$ cat src/rtl/pifo_task_scheduler.sv
`default_nettype none
// ============================================================================
// Module   : pifo_task_scheduler
// Purpose  : Routes per-port TaskFIFO heads onto PIFO ring RPU slots with
//            round-robin, ring back-pressure and per-tree cooldown.
//            Optional per-slot statistics under PIFO_SCHED_STATS_EN.
// Revision : 1.0
// ============================================================================
module pifo_task_scheduler #(
    parameter int PTW      = 16,
    parameter int MTW      = 0,
    parameter int LEVEL    = 4,
    parameter int TREE_NUM = 4,
    parameter int COOLDOWN = 8
) (
    input  logic                                i_clk,
    input  logic                                i_arst_n,
    input  logic                                i_sched_en,
    input  logic [LEVEL-1:0]                    i_fifo_empty,
    input  logic [PTW+MTW+$clog2(TREE_NUM):0]   i_fifo_data [0:LEVEL-1],
    output logic [LEVEL-1:0]                    o_fifo_pop,
    input  logic [LEVEL-1:0]                    i_ring_busy,
    output logic [LEVEL-1:0]                    o_rpu_push,
    output logic [LEVEL-1:0]                    o_rpu_pop,
    output logic [$clog2(TREE_NUM)-1:0]         o_rpu_tree_id [0:LEVEL-1],
    output logic [PTW+MTW-1:0]                  o_rpu_push_data [0:LEVEL-1],
    output logic [TREE_NUM-1:0]                 o_tree_blocked
`ifdef PIFO_SCHED_STATS_EN
    ,
    output logic [31:0]                         o_issue_cnt [0:LEVEL-1],
    output logic [31:0]                         o_stall_cnt [0:LEVEL-1]
`endif
);

    localparam int TNB = $clog2(TREE_NUM);
    localparam int LB  = $clog2(LEVEL);
    localparam int DW  = PTW + MTW;
    localparam int EW  = 1 + TNB + DW;
    localparam int CW  = $clog2(COOLDOWN + 1);

    logic [CW-1:0]    cooldown  [TREE_NUM];
    logic [LB-1:0]    rr_ptr    [LEVEL];

    logic [TNB-1:0]   head_tree [LEVEL];
    logic [DW-1:0]    head_data [LEVEL];
    logic [LEVEL-1:0] head_push;
    logic [LEVEL-1:0] head_ok;
    logic [LEVEL-1:0] map_ok    [LEVEL];
    logic [LEVEL-1:0] grant     [LEVEL];
    logic [LB-1:0]    win       [LEVEL];
    logic [LEVEL-1:0] slot_gnt;
    logic [TREE_NUM-1:0] tree_gnt;
    logic [LB-1:0]    idx;

    // Head decode; reset also suppresses every request so no pop leaks out.
    always_comb begin
        for (int p = 0; p < LEVEL; p++) begin
            head_push[p] = i_fifo_data[p][EW-1];
            head_tree[p] = i_fifo_data[p][DW +: TNB];
            head_data[p] = i_fifo_data[p][DW-1:0];
            head_ok[p]   = i_arst_n & i_sched_en & ~i_fifo_empty[p]
                         & (cooldown[head_tree[p]] == '0);
        end
        for (int r = 0; r < LEVEL; r++) begin
            for (int p = 0; p < LEVEL; p++) begin
                map_ok[r][p] = head_ok[p] & (head_tree[p][LB-1:0] == LB'(r));
            end
        end
    end

    // Per-slot round-robin search starting at rr_ptr, wrapping mod LEVEL.
    always_comb begin
        idx = '0;
        for (int r = 0; r < LEVEL; r++) begin
            grant[r]    = '0;
            win[r]      = '0;
            slot_gnt[r] = 1'b0;
            for (int k = 0; k < LEVEL; k++) begin
                idx = rr_ptr[r] + LB'(k);
                if (!slot_gnt[r] && !i_ring_busy[r] && map_ok[r][idx]) begin
                    slot_gnt[r]   = 1'b1;
                    win[r]        = idx;
                    grant[r][idx] = 1'b1;
                end
            end
        end
    end

    always_comb begin
        o_fifo_pop = '0;
        tree_gnt   = '0;
        for (int r = 0; r < LEVEL; r++) begin
            o_fifo_pop = o_fifo_pop | grant[r];
            if (slot_gnt[r]) begin
                tree_gnt[head_tree[win[r]]] = 1'b1;
            end
        end
        for (int t = 0; t < TREE_NUM; t++) begin
            o_tree_blocked[t] = (cooldown[t] != '0);
        end
    end

    always_ff @(posedge i_clk or negedge i_arst_n) begin
        if (!i_arst_n) begin
            o_rpu_push <= '0;
            o_rpu_pop  <= '0;
            for (int r = 0; r < LEVEL; r++) begin
                o_rpu_tree_id[r]   <= '0;
                o_rpu_push_data[r] <= '1;
                rr_ptr[r]          <= '0;
            end
            for (int t = 0; t < TREE_NUM; t++) begin
                cooldown[t] <= '0;
            end
        end else begin
            for (int t = 0; t < TREE_NUM; t++) begin
                if (tree_gnt[t]) begin
                    cooldown[t] <= CW'(COOLDOWN - 1);
                end else if (cooldown[t] != '0) begin
                    cooldown[t] <= cooldown[t] - CW'(1);
                end
            end
            for (int r = 0; r < LEVEL; r++) begin
                o_rpu_push[r]      <= slot_gnt[r] & head_push[win[r]];
                o_rpu_pop[r]       <= slot_gnt[r] & ~head_push[win[r]];
                o_rpu_tree_id[r]   <= slot_gnt[r] ? head_tree[win[r]] : '0;
                o_rpu_push_data[r] <= (slot_gnt[r] && head_push[win[r]]) ?
                                      head_data[win[r]] : '1;
                if (slot_gnt[r]) begin
                    rr_ptr[r] <= win[r] + LB'(1);
                end
            end
        end
    end

`ifdef PIFO_SCHED_STATS_EN
    // A stall is a slot with an otherwise grantable head held off by the ring.
    always_ff @(posedge i_clk or negedge i_arst_n) begin
        if (!i_arst_n) begin
            for (int r = 0; r < LEVEL; r++) begin
                o_issue_cnt[r] <= '0;
                o_stall_cnt[r] <= '0;
            end
        end else begin
            for (int r = 0; r < LEVEL; r++) begin
                if (slot_gnt[r] && (o_issue_cnt[r] != '1)) begin
                    o_issue_cnt[r] <= o_issue_cnt[r] + 32'd1;
                end
                if (i_ring_busy[r] && (|map_ok[r]) && (o_stall_cnt[r] != '1)) begin
                    o_stall_cnt[r] <= o_stall_cnt[r] + 32'd1;
                end
            end
        end
    end
`endif

endmodule
`default_nettype wire

$ cat config.mk
export PLATFORM = ihp-sg13g2
export DESIGN_NAME = pifo_task_scheduler
export DESIGN_NICKNAME = d
export VERILOG_FILES = /design/src/rtl/pifo_task_scheduler.sv
export SDC_FILE = /design/constraint.sdc
export NUM_CORES = 1
export LEC_CHECK = 0
export ABC_CLOCK_PERIOD_IN_PS = 3000
export BUFFER_PORTS_ARGS = -buffer_cell sg13g2_buf_2
export CAP_MARGIN = 20
export CORE_MARGIN = 20
export CORE_UTILIZATION = 50
export DETAILED_ROUTE_END_ITERATION = 8
export PLACE_DENSITY = 0.73
export SYNTH_ARGS = -nofsm -noshare
export SYNTH_HDL_FRONTEND = slang
export SYNTH_SLANG_ARGS = --single-unit
$ cat constraint.sdc
create_clock -name i_clk -period 3 [get_ports i_clk]
set_input_delay 0.6 -clock i_clk [delete_from_list [all_inputs] [get_ports i_clk]]
set_output_delay 0.6 -clock i_clk [all_outputs]
set_load 0.05 [all_outputs]
# Word-level counts from Yosys, hierarchy flattened
# Cells that the tools add are included.
op_classes:
  n_reduce_logical: 84
  eq_ne: 12
  addsub: 20
  n_bitwise: 67
  magnitude_cmp: 52
  mux: 184
op_table:
  columns: ["operator", "count"]
  rows:
  - ["16-bit two-way mux", 12]
  - ["4-bit two-way mux", 36]
  - ["16-bit binary-select mux with 2-bit select", 4]
  - ["2-bit by 3-bit < comparator with 1-bit output (second input constant)", 24]
  - ["4-bit OR", 18]
  - ["1-bit two-way mux", 56]
  - ["2-bit two-way mux", 28]
  - ["1-bit logical AND", 52]
  - ["1-bit binary-select mux with 2-bit select", 20]
  - ["1-bit demux with 2-bit select", 20]
  - ["2-bit by 1-bit greater-or-equal comparator with 1-bit output (second input constant)", 20]
  - ["1-bit AND", 33]
  - ["4-bit binary-select mux with 2-bit select", 4]
  - ["3-bit greater-or-equal comparator (second input constant)", 8]
  - ["2-bit inverter with 3-bit output", 8]
  - ["2-bit by 1-bit adder with 2-bit output (second input constant)", 8]
  - ["2-bit adder (second input constant)", 8]
  - ["2-bit binary-select mux with 2-bit select", 4]
  - ["2-bit == test (second input constant)", 8]
  - ["1-bit zero test", 16]
  - ["4-bit zero test", 4]
  - ["4-bit nonzero test", 4]
  - ["4-bit by 1-bit subtractor with 4-bit output (second input constant)", 4]
  - ["2-bit by 1-bit == test with 1-bit output (second input constant)", 4]
  - ["3 further kinds", 16]
word_totals:
  register_bits: 104
  out_inout_bits: 88
  input_bits: 87

# Logic depth before layout (Yosys ltp)
# Gate-level depths: netlist (run 1).
logic_depth:
  depth_word: 39
  ltp_mapped: 16

# Worst setup path after synthesis (run 1)
# OpenSTA, ideal clock, no wires.
synth_path:
  path_type: "input port to output port"
  from: "input i_arst_n"
  to: "output o_fifo_pop[1]"
  arrival_time_ns: 2.187
  setup_slack_ns: 0.213
  cell_stages: 12
  required_ns: 2.400
  cell_sequence: "buf_2 > nand3b_1 > buf_1 > buf_4 > nor3_1 > nand2_1 > a22oi_1 > buf_2 > or3_1 > mux2_1 > mux2_1 > nand4_1"
synth_between:
  elab_chain_len: 23
synth_lines:
  columns: ["element", "line", "rtl"]
  rows:
  - ["start, declared", "17", "input logic i_arst_n,"]
  - ["1-bit AND *", "61", "head_ok[p] = i_arst_n & i_sched_en & ~i_fifo_empty[p]"]
  - ["1-bit AND", "61", null]
  - ["1-bit AND", "62", "& (cooldown[head_tree[p]] == '0);"]
  - ["1-bit AND", "66", "map_ok[r][p] = head_ok[p] & (head_tree[p][LB-1:0] == LB'(r));"]
  - ["1-bit binary-select mux with 2-bit select", "80", "if (!slot_gnt[r] && !i_ring_busy[r] && map_ok[r][idx]) begin"]
  - ["1-bit two-way mux (not written as such)", "80", null]
  - ["1-bit logical AND", "80", null]
  - ["1-bit two-way mux", "80", null]
  - ["[... 4 more ...]", null, null]
  - ["1-bit zero test", "80", null]
  - ["1-bit logical AND (2 in a row)", "80", null]
  - ["1-bit two-way mux", "80", null]
  - ["1-bit zero test", "80", null]
  - ["1-bit logical AND (2 in a row)", "80", null]
  - ["4-bit two-way mux", "80", null]
  - ["4-bit OR (2 in a row)", "93", "o_fifo_pop = o_fifo_pop | grant[r];"]
  - ["4-bit OR *", "93", null]
  - ["end, declared", "21", "output logic [LEVEL-1:0] o_fifo_pop,"]
# Every way passes the cells marked *; elsewhere a longest branch is shown, timed or not. The select of a mux whose other input is x is not followed.

# Final worst setup path (run 1)
# Ends and elaborated chain as after synthesis.

==> flow_metrics.tcl, run 1 <==
set metrics [dict create \
    grt_setup_unrepaired "yes" \
    slowest_stage "mux4_1" \
    drt_wl_total_um 39830 \
    grtUsagemetal3_pct 18.52 \
    critPathKind "in2out" \
    cellLeakagePower_uw 0.8396 \
    initial_core_util_pct 51.10 \
    antenna_found_initial 0 \
    viasPerCell 7.036 \
    grt_max_degree 17 \
    dr.pass1.iters 5 \
    ios 175 \
    cp.required_ns 2.40 \
    place.detailed.hpwl_um 31800 \
    wl_metal3_um 18360 \
    clock_skew_ns 0.02756 \
    worst_pin_slew_ns 0.4155 \
    wl_metal4_um 2871 \
    synth.distinct_cells 36 \
    synth.top_cell.area_share_pct 32.29 \
    power.total_uw 6196 \
    status "finished with violations" \
    die-area_um2 45510 \
    drt_iter0_drc 858 \
    path_common_cell "buf_2" \
    num_rows 45 \
    end_kind "output pin" \
    drc_errors 0 \
    cpPeakStageDelay_ns 0.24 \
    portBuffers 170 \
    postCtsHoldBufs 0 \
    r2r-start "cooldown[8]" \
    ant_nets 0 \
    period_needed_ns 2.922 \
    cp_cell_sequence "buf_2 > nand3b_1 > buf_2 > buf_1 > or2_1 > mux4_1 > nor4_2 > a21oi_1 > mux2_1 > nand4_1 > buf_2" \
    yosysMostFrequentCell "o21ai_1" \
    die_h_um 213.3 \
    busiest_layer "Metal2" \
    syn_inst 1004 \
    critPathArrivalTime_ns 2.32 \
    min_to "cooldown[15]" \
    gr-usage-all-layers_pct 11.27 \
    syn_avg_cell_area_um2 14.96 \
    drv_cap 0 \
    rr_worst_depth 14 \
    dpl_cell_area_um2 16510 \
    setup_viol 0 \
    place_congestion 0.5669 \
    numCtsBuffers 17 \
    diodes 0 \
    crit_path_max_fanout 8 \
    drv_fanout 1 \
    layout-drive-gt1-share_pct 18.35 \
    synth_seq_cells 99 \
    grt_pass1_wl_um 58670 \
    clk_latency_ns 0.32 \
    drv_slew 0 \
    fmax_ghz 0.3422 \
    yosysSeqAreaShare_pct 32.29 \
    rr_endpoint "o_rpu_push_data[39]" \
    nets 1313 \
    yosysWarningCount 1 \
    fin_crit_sh_pct 97.41 \
    worstHoldPathCells 1 \
    violations "max-fanout violations" \
    num_vias 8703 \
    grtUsagemetal4_pct 0.5594 \
    r2r_slack_ns 0.58 \
    coreArea_um2 29390 \
    htree_levels 4 \
    syn_to_final_growth_pct 16.12 \
    power.density_nw_per_um2 355.2 \
    worstHoldStart "cooldown[15]" \
    fin_area_um2 17440 \
    cts.clk_slew.worst_paths_ns 0.03 \
    cts_max_path_buffers 2 \
    fin_hold_ws_ns 0.2911 \
    n_tap_cell 0 \
    synth_flop_cell "dfrbpq_1" \
    cts_sinks 99 \
    wire_per_inst_um 32.20 \
    slew_headroom_pct 83.43 \
    irDropWorstVdd_mv 9.088 \
    path_buf_inv 4 \
    cts_tree "built" \
    grt_overflow 0 \
    fin_setup_tns_ns 0 \
    hold_class "reg2reg" \
    ys_top_cells_by_count "o21ai_1, dfrbpq_1, inv_1, buf_1" \
    post-synth-top-area-cell "dfrbpq_1" \
    die_x_um 213.3 \
    metal2Wirelength_um 18500 \
    syn-cell-area_um2 15020 \
    root_buffer "buf_8" \
    synth_area_leaders "dfrbpq_1, mux4_1, o21ai_1" \
    gr-usage-metal2_pct 27.00 \
    start_kind "input pin" \
    finalHoldViolCount 0 \
    grt_pass1_vias 8300 \
    cp_top_family "simple AND/OR/NAND/NOR gates" \
]
==> stage by stage <==
stage	worst slack (ns)	std cells	utilization, %
2_1_floorplan	0.2130	1007	-
3_3_place_gp	0.09064	1200	56.17
3_5_place_dp	0.02361	1200	56.17
4_1_cts	0.02537	1230	58.96
5_1_grt	-0.02037	1237	59.35
6_report	0.07756	1237	59.35
==> worst max path at each step <==
stage                        start       endpoint  slack, ns  depth (start not counted)
final                     i_arst_n  o_fifo_pop[1]       0.08                         11
after global routing      i_arst_n  o_fifo_pop[2]      -0.02                         12
after CTS                 i_arst_n  o_fifo_pop[1]       0.03                         11
after detailed placement  i_arst_n  o_fifo_pop[1]       0.02                         11
after global placement    i_arst_n  o_fifo_pop[1]       0.09                         11
after floorplan           i_arst_n  o_fifo_pop[1]       0.21                         12
==> cells in the final DEF, fill, tap and decap left out, types with 18 or more instances in the layout <==
cell and instances:
a21oi_1 34, nor3_2 18, inv_1 107, buf_1 128, mux4_1 44, o21ai_1 105
nand2_1 37, a221oi_1 28, nor3_1 57, a21o_1 27, dfrbpq_1 99, buf_2 180
nand2b_1 40, mux2_1 26, or4_1 26, nand3b_1 44, nor4_1 26, nand3_1 49
nor2_1 59
==> registers in the layout, summed over array words and instances, names as in the netlist <==
name and count:
o_rpu_push_data 64, cooldown 16, rr_ptr 8, o_rpu_pop 4
o_rpu_push 4, o_rpu_tree_id 3
==> per-layer routing <==
metal	up-vias	share of wire [%]
Metal1	4176	-
Metal5	-	0.24
Metal4	18	7.2
Metal3	463	46
Metal2	4046	46
==> final cells by class <==
type / instances / area, µm²
clock buffers: 17 / 749.3
fillers: 1580 / 11950
tie cells: 4 / 29.03
clock inverters: 13 / 70.76
flip-flops and latches: 99 / 4850
repair buffers: 312 / 2638
multi-input cells: 697 / 8584
inverters: 95 / 522.5
==> cells by family after synthesis <==
| family | after synthesis | synth area share (%) |
|---|---|---|
| buffers and inverters | 207 | 10.80 |
| AND/OR/NAND/NOR | 417 | 27.89 |
| flip-flops | 99 | 32.29 |
| multiplexers | 70 | 14.30 |
| AO/OA/AOI/OAI | 204 | 14.09 |
| other | 1 | 0.04832 |
| XOR/XNOR | 6 | 0.5798 |
==> repair_timing <==
item / in CTS / in global routing
setup buffers: 0 / 7
endpoints found under the setup margin: 0 / 4
gates resized for setup: 0 / 7
==> power by group <==
part | internal (µW) | switching (µW) | total, µW
registers | 2090 | 111 | 2210
logic | 1220 | 1540 | 2760
clock network | 812 | 416 | 1230
total | 4130 | 2070 | 6200
(Power assumes the default switching activity.)
==> run 2, diff against run 1 <==
--- a/config.mk
+++ b/config.mk
@@ -12,6 +12,7 @@
 export CORE_UTILIZATION = 50
 export DETAILED_ROUTE_END_ITERATION = 8
 export PLACE_DENSITY = 0.73
+export RECOVER_POWER = 25
 export SYNTH_ARGS = -nofsm -noshare
 export SYNTH_HDL_FRONTEND = slang
 export SYNTH_SLANG_ARGS = --single-unit
==> flow_metrics.tcl, run 2 (synthesis results as in run 1) <==
set metrics [dict create \
    status "finished with violations" \
    violations "max-fanout violations" \
    crit_end "o_fifo_pop[1]" \
    cts_tree "built" \
    power.density_nw_per_um2 355.0 \
    drt_wl_total_um 39730 \
    postCtsHoldBufs 0 \
    r2r_slack_ns 0.61 \
    coreArea_um2 29390 \
    finalHoldViolCount 0 \
    ant_nets 0 \
    metal2Wirelength_um 18170 \
    slew_headroom_pct 83.45 \
    fin_cells 1237 \
    mostFrequentLayoutCells "buf_2, buf_1, inv_1, o21ai_1, dfrbpq_1" \
    dr.pass1.iters 5 \
    fmax_ghz 0.3443 \
    worst_slack_ns 0.09583 \
    critPathKind "in2out" \
    wl_metal3_um 18420 \
    place.detailed.hpwl_um 31800 \
    max_flop_register "o_rpu_push_data" \
    largest_register_ffs 64 \
    cts_sinks 99 \
    clk_latency_ns 0.31 \
    irDropWorstVdd_mv 9.028 \
    place_inst 1200 \
    cp-startpoint "i_arst_n" \
    fin_hold_ws_ns 0.2911 \
    ios 175 \
    cellLeakagePower_uw 0.8394 \
    wl_metal4_um 3088 \
    end_kind "output pin" \
    die_h_um 213.3 \
    htree_levels 4 \
    cpPeakStageDelay_ns 0.24 \
    nets 1313 \
    grt_pass1_vias 8300 \
    place_congestion 0.5669 \
    n_tap_cell 0 \
    cp.required_ns 2.40 \
    nFillCells 1589 \
    start_kind "input pin" \
    drv_fanout 1 \
    num_rows 45 \
    cp_cell_sequence "buf_2 > nand3b_1 > buf_1 > nor4_1 > or2_1 > a221oi_1 > and2_1 > a21o_1 > o21ai_1 > nand4_1 > buf_2" \
    crit_path_max_fanout 8 \
    viasPerCell 7.021 \
    grt_max_degree 17 \
    portBuffers 170 \
    numCtsBuffers 17 \
    worstHoldStart "cooldown[15]" \
    syn_to_final_growth_pct 15.92 \
    gr-usage-all-layers_pct 11.27 \
    top_regs "o_rpu_push_data x64, cooldown x16, rr_ptr x8" \
    drv_slew 0 \
    cts_max_path_buffers 2 \
    diodes 0 \
    layout-drive-gt1-share_pct 16.98 \
    grt_overflow 0 \
    grt_pass1_wl_um 58670 \
    final_common_cell "buf_2" \
    r2r-start "cooldown[8]" \
    drt_iter0_drc 701 \
    dp_slack_ns 0.02361 \
    antenna_found_initial 0 \
    multi_input_area_um2 8584 \
    fin_crit_sh_pct 96.81 \
    drc_errors 0 \
    die_x_um 213.3 \
    seq_area_um2 4850 \
    critPathArrivalTime_ns 2.30 \
    period_needed_ns 2.904 \
    cts.clk_slew.worst_paths_ns 0.03 \
    wire_per_inst_um 32.12 \
    num_vias 8685 \
    rr_worst_depth 14 \
    hold_class "reg2reg" \
    setup_viol 0 \
    rr_endpoint "o_rpu_push_data[39]" \
    initial_core_util_pct 51.10 \
    clock_skew_ns 0.02749 \
    drv_cap 0 \
    root_buffer "buf_8" \
    die-area_um2 45510 \
    slowest_stage "nor4_1" \
    grt_setup_unrepaired "yes" \
    worst_pin_slew_ns 0.4149 \
    path_common_cell "buf_2" \
]
==> run 2: metrics by stage <==
stage / TNS, ns / total power, µW / cell area (µm²) / utilization, %
after floorplan: 0 / 4385 / 15040 / -
after global placement: 0 / 4889 / 16510 / 56.17
after detailed placement: 0 / 4912 / 16510 / 56.17
after CTS: 0 / 6160 / 17330 / 58.96
after global routing: -0.04755 / 6442 / 17410 / 59.24
final: 0 / 6182 / 17410 / 59.24
==> run 2: timing repair <==
action                     in CTS  in global routing
gates resized for setup         0                  7
setup buffers                   0                  7
setup endpoints to repair       0                  4
==> run 2: area by class of cell <==
class | count | area share [%]
multi-input cells | 697 | 49.30
flip-flops and latches | 99 | 27.85
repair buffers | 312 | 14.97
clock buffers | 17 | 4.303
inverters | 95 | 3.001
clock inverters | 13 | 0.4064
tie cells | 4 | 0.1667
==> run 2: worst min-delay path by stage <==
stage                               to  slack (ns)  cells after the start
after global placement    cooldown[15]        0.28                      1
after detailed placement  cooldown[11]        0.28                      1
after global routing      cooldown[15]        0.30                      1
final                     cooldown[15]        0.29                      1
after floorplan           cooldown[15]        0.26                      1
after CTS                 cooldown[11]        0.29                      1
==> run 2: worst max-delay path: cells and delay by family <==
kind                   cells  cell delay, ns
buffers and inverters      3            0.48
AO/OA/AOI/OAI              3            0.39
AND/OR/NAND/NOR            5            0.83
==> run 2: where the power goes <==
group / switching [µW] / internal (µW)
Combinational: 1540 / 1210
Clock: 414 / 812
Sequential: 111 / 2090
==> run 2: per-layer routing <==
| layer | up-vias | share of wire, % | global-route usage (%) |
|---|---|---|---|
| Metal1 | 4176 | - | - |
| Metal3 | 462 | 46 | 18.52 |
| Metal2 | 4033 | 46 | 27.00 |
| Metal4 | 14 | 7.8 | 0.5594 |
| Metal5 | - | 0.15 | 0 |
==> run 3, diff against run 2 <==
--- a/config.mk
+++ b/config.mk
@@ -8,10 +8,12 @@
 export ABC_CLOCK_PERIOD_IN_PS = 3000
 export BUFFER_PORTS_ARGS = -buffer_cell sg13g2_buf_2
 export CAP_MARGIN = 20
+export CELL_PAD_IN_SITES_DETAIL_PLACEMENT = 1
+export CELL_PAD_IN_SITES_GLOBAL_PLACEMENT = 1
 export CORE_MARGIN = 20
-export CORE_UTILIZATION = 50
+export CORE_UTILIZATION = 45
 export DETAILED_ROUTE_END_ITERATION = 8
-export PLACE_DENSITY = 0.73
+export PLACE_DENSITY_LB_ADDON = 0.1
 export RECOVER_POWER = 25
 export SYNTH_ARGS = -nofsm -noshare
 export SYNTH_HDL_FRONTEND = slang
==> flow_metrics.tcl, run 3 (synthesis results as in run 1) <==
set metrics [dict create \
    metal2Wirelength_um 20900 \
    start_kind "input pin" \
    clk_latency_ns 0.31 \
    layout-drive-gt1-share_pct 14.61 \
    irDropWorstVdd_mv 8.819 \
    nets 1335 \
    fin_crit_sh_pct 96.15 \
    setup_viol 0 \
    worst_pin_slew_ns 0.4595 \
    r2r_slack_ns 0.51 \
    ant_nets 0 \
    cp.required_ns 2.40 \
    drc_errors 0 \
    routed.top_layer "Metal5" \
    antenna_found_initial 0 \
    wl_metal3_um 22030 \
    drv_cap 0 \
    status "finished with violations" \
    wl_metal4_um 922 \
    die_x_um 222.7 \
    critPathKind "in2out" \
    numCtsBuffers 17 \
    num_vias 8486 \
    dr.pass1.iters 5 \
    coreArea_um2 32410 \
    power.density_nw_per_um2 359.2 \
    htree_levels 4 \
    grt_overflow 0 \
    place.detailed.hpwl_um 35630 \
    final_common_cell "buf_1" \
    portBuffers 170 \
    power.total_uw 6305 \
    drv_slew 0 \
    clock_skew_ns 0.01542 \
    fin_hold_ws_ns 0.2845 \
    gr-usage-all-layers_pct 11.59 \
    root_buffer "buf_8" \
    cts_tree "built" \
    viasPerCell 6.740 \
    cts.clk_slew.worst_paths_ns 0.03 \
    drt_iter0_drc 436 \
    hold_class "reg2reg" \
    largest_register_ffs 64 \
    end_kind "output pin" \
    drv_fanout 1 \
    utilization_pct 54.18 \
    top_regs "o_rpu_push_data x64, cooldown x16, rr_ptr x8" \
    max_flop_register "o_rpu_push_data" \
    cts_max_path_buffers 2 \
    diodes 0 \
    violations "max-fanout violations" \
    grt_pass1_wl_um 65150 \
    die-area_um2 49600 \
    cts_sinks 99 \
    die_h_um 222.7 \
    period_needed_ns 2.884 \
    grt_pass1_vias 8833 \
    n_tap_cell 0 \
    cellLeakagePower_uw 0.8917 \
    ios 175 \
    slew_headroom_pct 81.67 \
    num_rows 47 \
    fin_setup_tns_ns 0 \
    wire_per_inst_um 34.85 \
    fmax_ghz 0.3467 \
    syn_to_final_growth_pct 16.87 \
    initial_core_util_pct 46.35 \
    drt_wl_total_um 43880 \
    finalHoldViolCount 0 \
    place_congestion 0.5865 \
    mostFrequentLayoutCells "buf_1, buf_2, inv_1, o21ai_1, dfrbpq_1" \
    crit_path_max_fanout 7 \
    critPathArrivalTime_ns 2.28 \
    grt_max_degree 17 \
]
run 3: cell types whose count changed in the layout (fill, tap and decap cells not counted), sizes merged:
cell	previous run	this run
buf	329	351
run 3: metrics by stage:
stage / cells / instance area [µm²] / setup WS, ns
3_5_place_dp: 1216 / 16680 / 0.007367
3_3_place_gp: 1216 / 16680 / 0.08422
4_1_cts: 1246 / 17500 / 0.01151
5_1_grt: 1259 / 17560 / -0.01793
6_report: 1259 / 17560 / 0.1156
2_1_floorplan: 1007 / 15040 / 0.2130
run 3: where the power goes:
group / internal (µW) / total (µW) / switching, µW
Combinational: 1250 / 2870 / 1620
Clock: 812 / 1230 / 421
Sequential: 2090 / 2200 / 108
run 3: final timing paths:
kind                       cells past startpoint                   to         start
min in group asynchronous                      2            rr_ptr[6]      i_arst_n
min reg2reg                                    1         cooldown[15]  cooldown[15]
max                                           11        o_fifo_pop[2]      i_arst_n
min                                            1         cooldown[15]  cooldown[15]
max in group asynchronous                      6  o_rpu_push_data[48]      i_arst_n
max reg2reg                                   12  o_rpu_push_data[18]   cooldown[5]
run 3: per-layer routing:
| layer | GRT usage, % | vias to the layer above |
|---|---|---|
| Metal5 | 0 | - |
| Metal4 | 0 | 6 |
| Metal3 | 20.68 | 174 |
| Metal2 | 26.19 | 4090 |
| Metal1 | - | 4216 |
run 3: worst max-delay path: stages:
cell and delay, ns:
buf_2 0.10, nand3b_1 0.13, buf_1 0.09, buf_1 0.11, or2_1 0.16, mux4_1 0.26
nor4_2 0.27, a21oi_2 0.13, mux2_1 0.20, nand4_1 0.08, buf_4 0.14
run 3: area by class of cell:
cell class	count	area [µm²]
clock inverters	13	70.76
multi-input cells	697	8573
clock buffers	17	749.3
tie cells	4	29.03
repair buffers	334	2762
flip-flops and latches	99	4850
inverters	95	522.5
fillers	2298	14850
run 3: what timing repair did:
action,CTS,global route
setup endpoints to repair,0,4
hold buffers,0,0
gates resized for setup,0,8
setup buffers,0,13
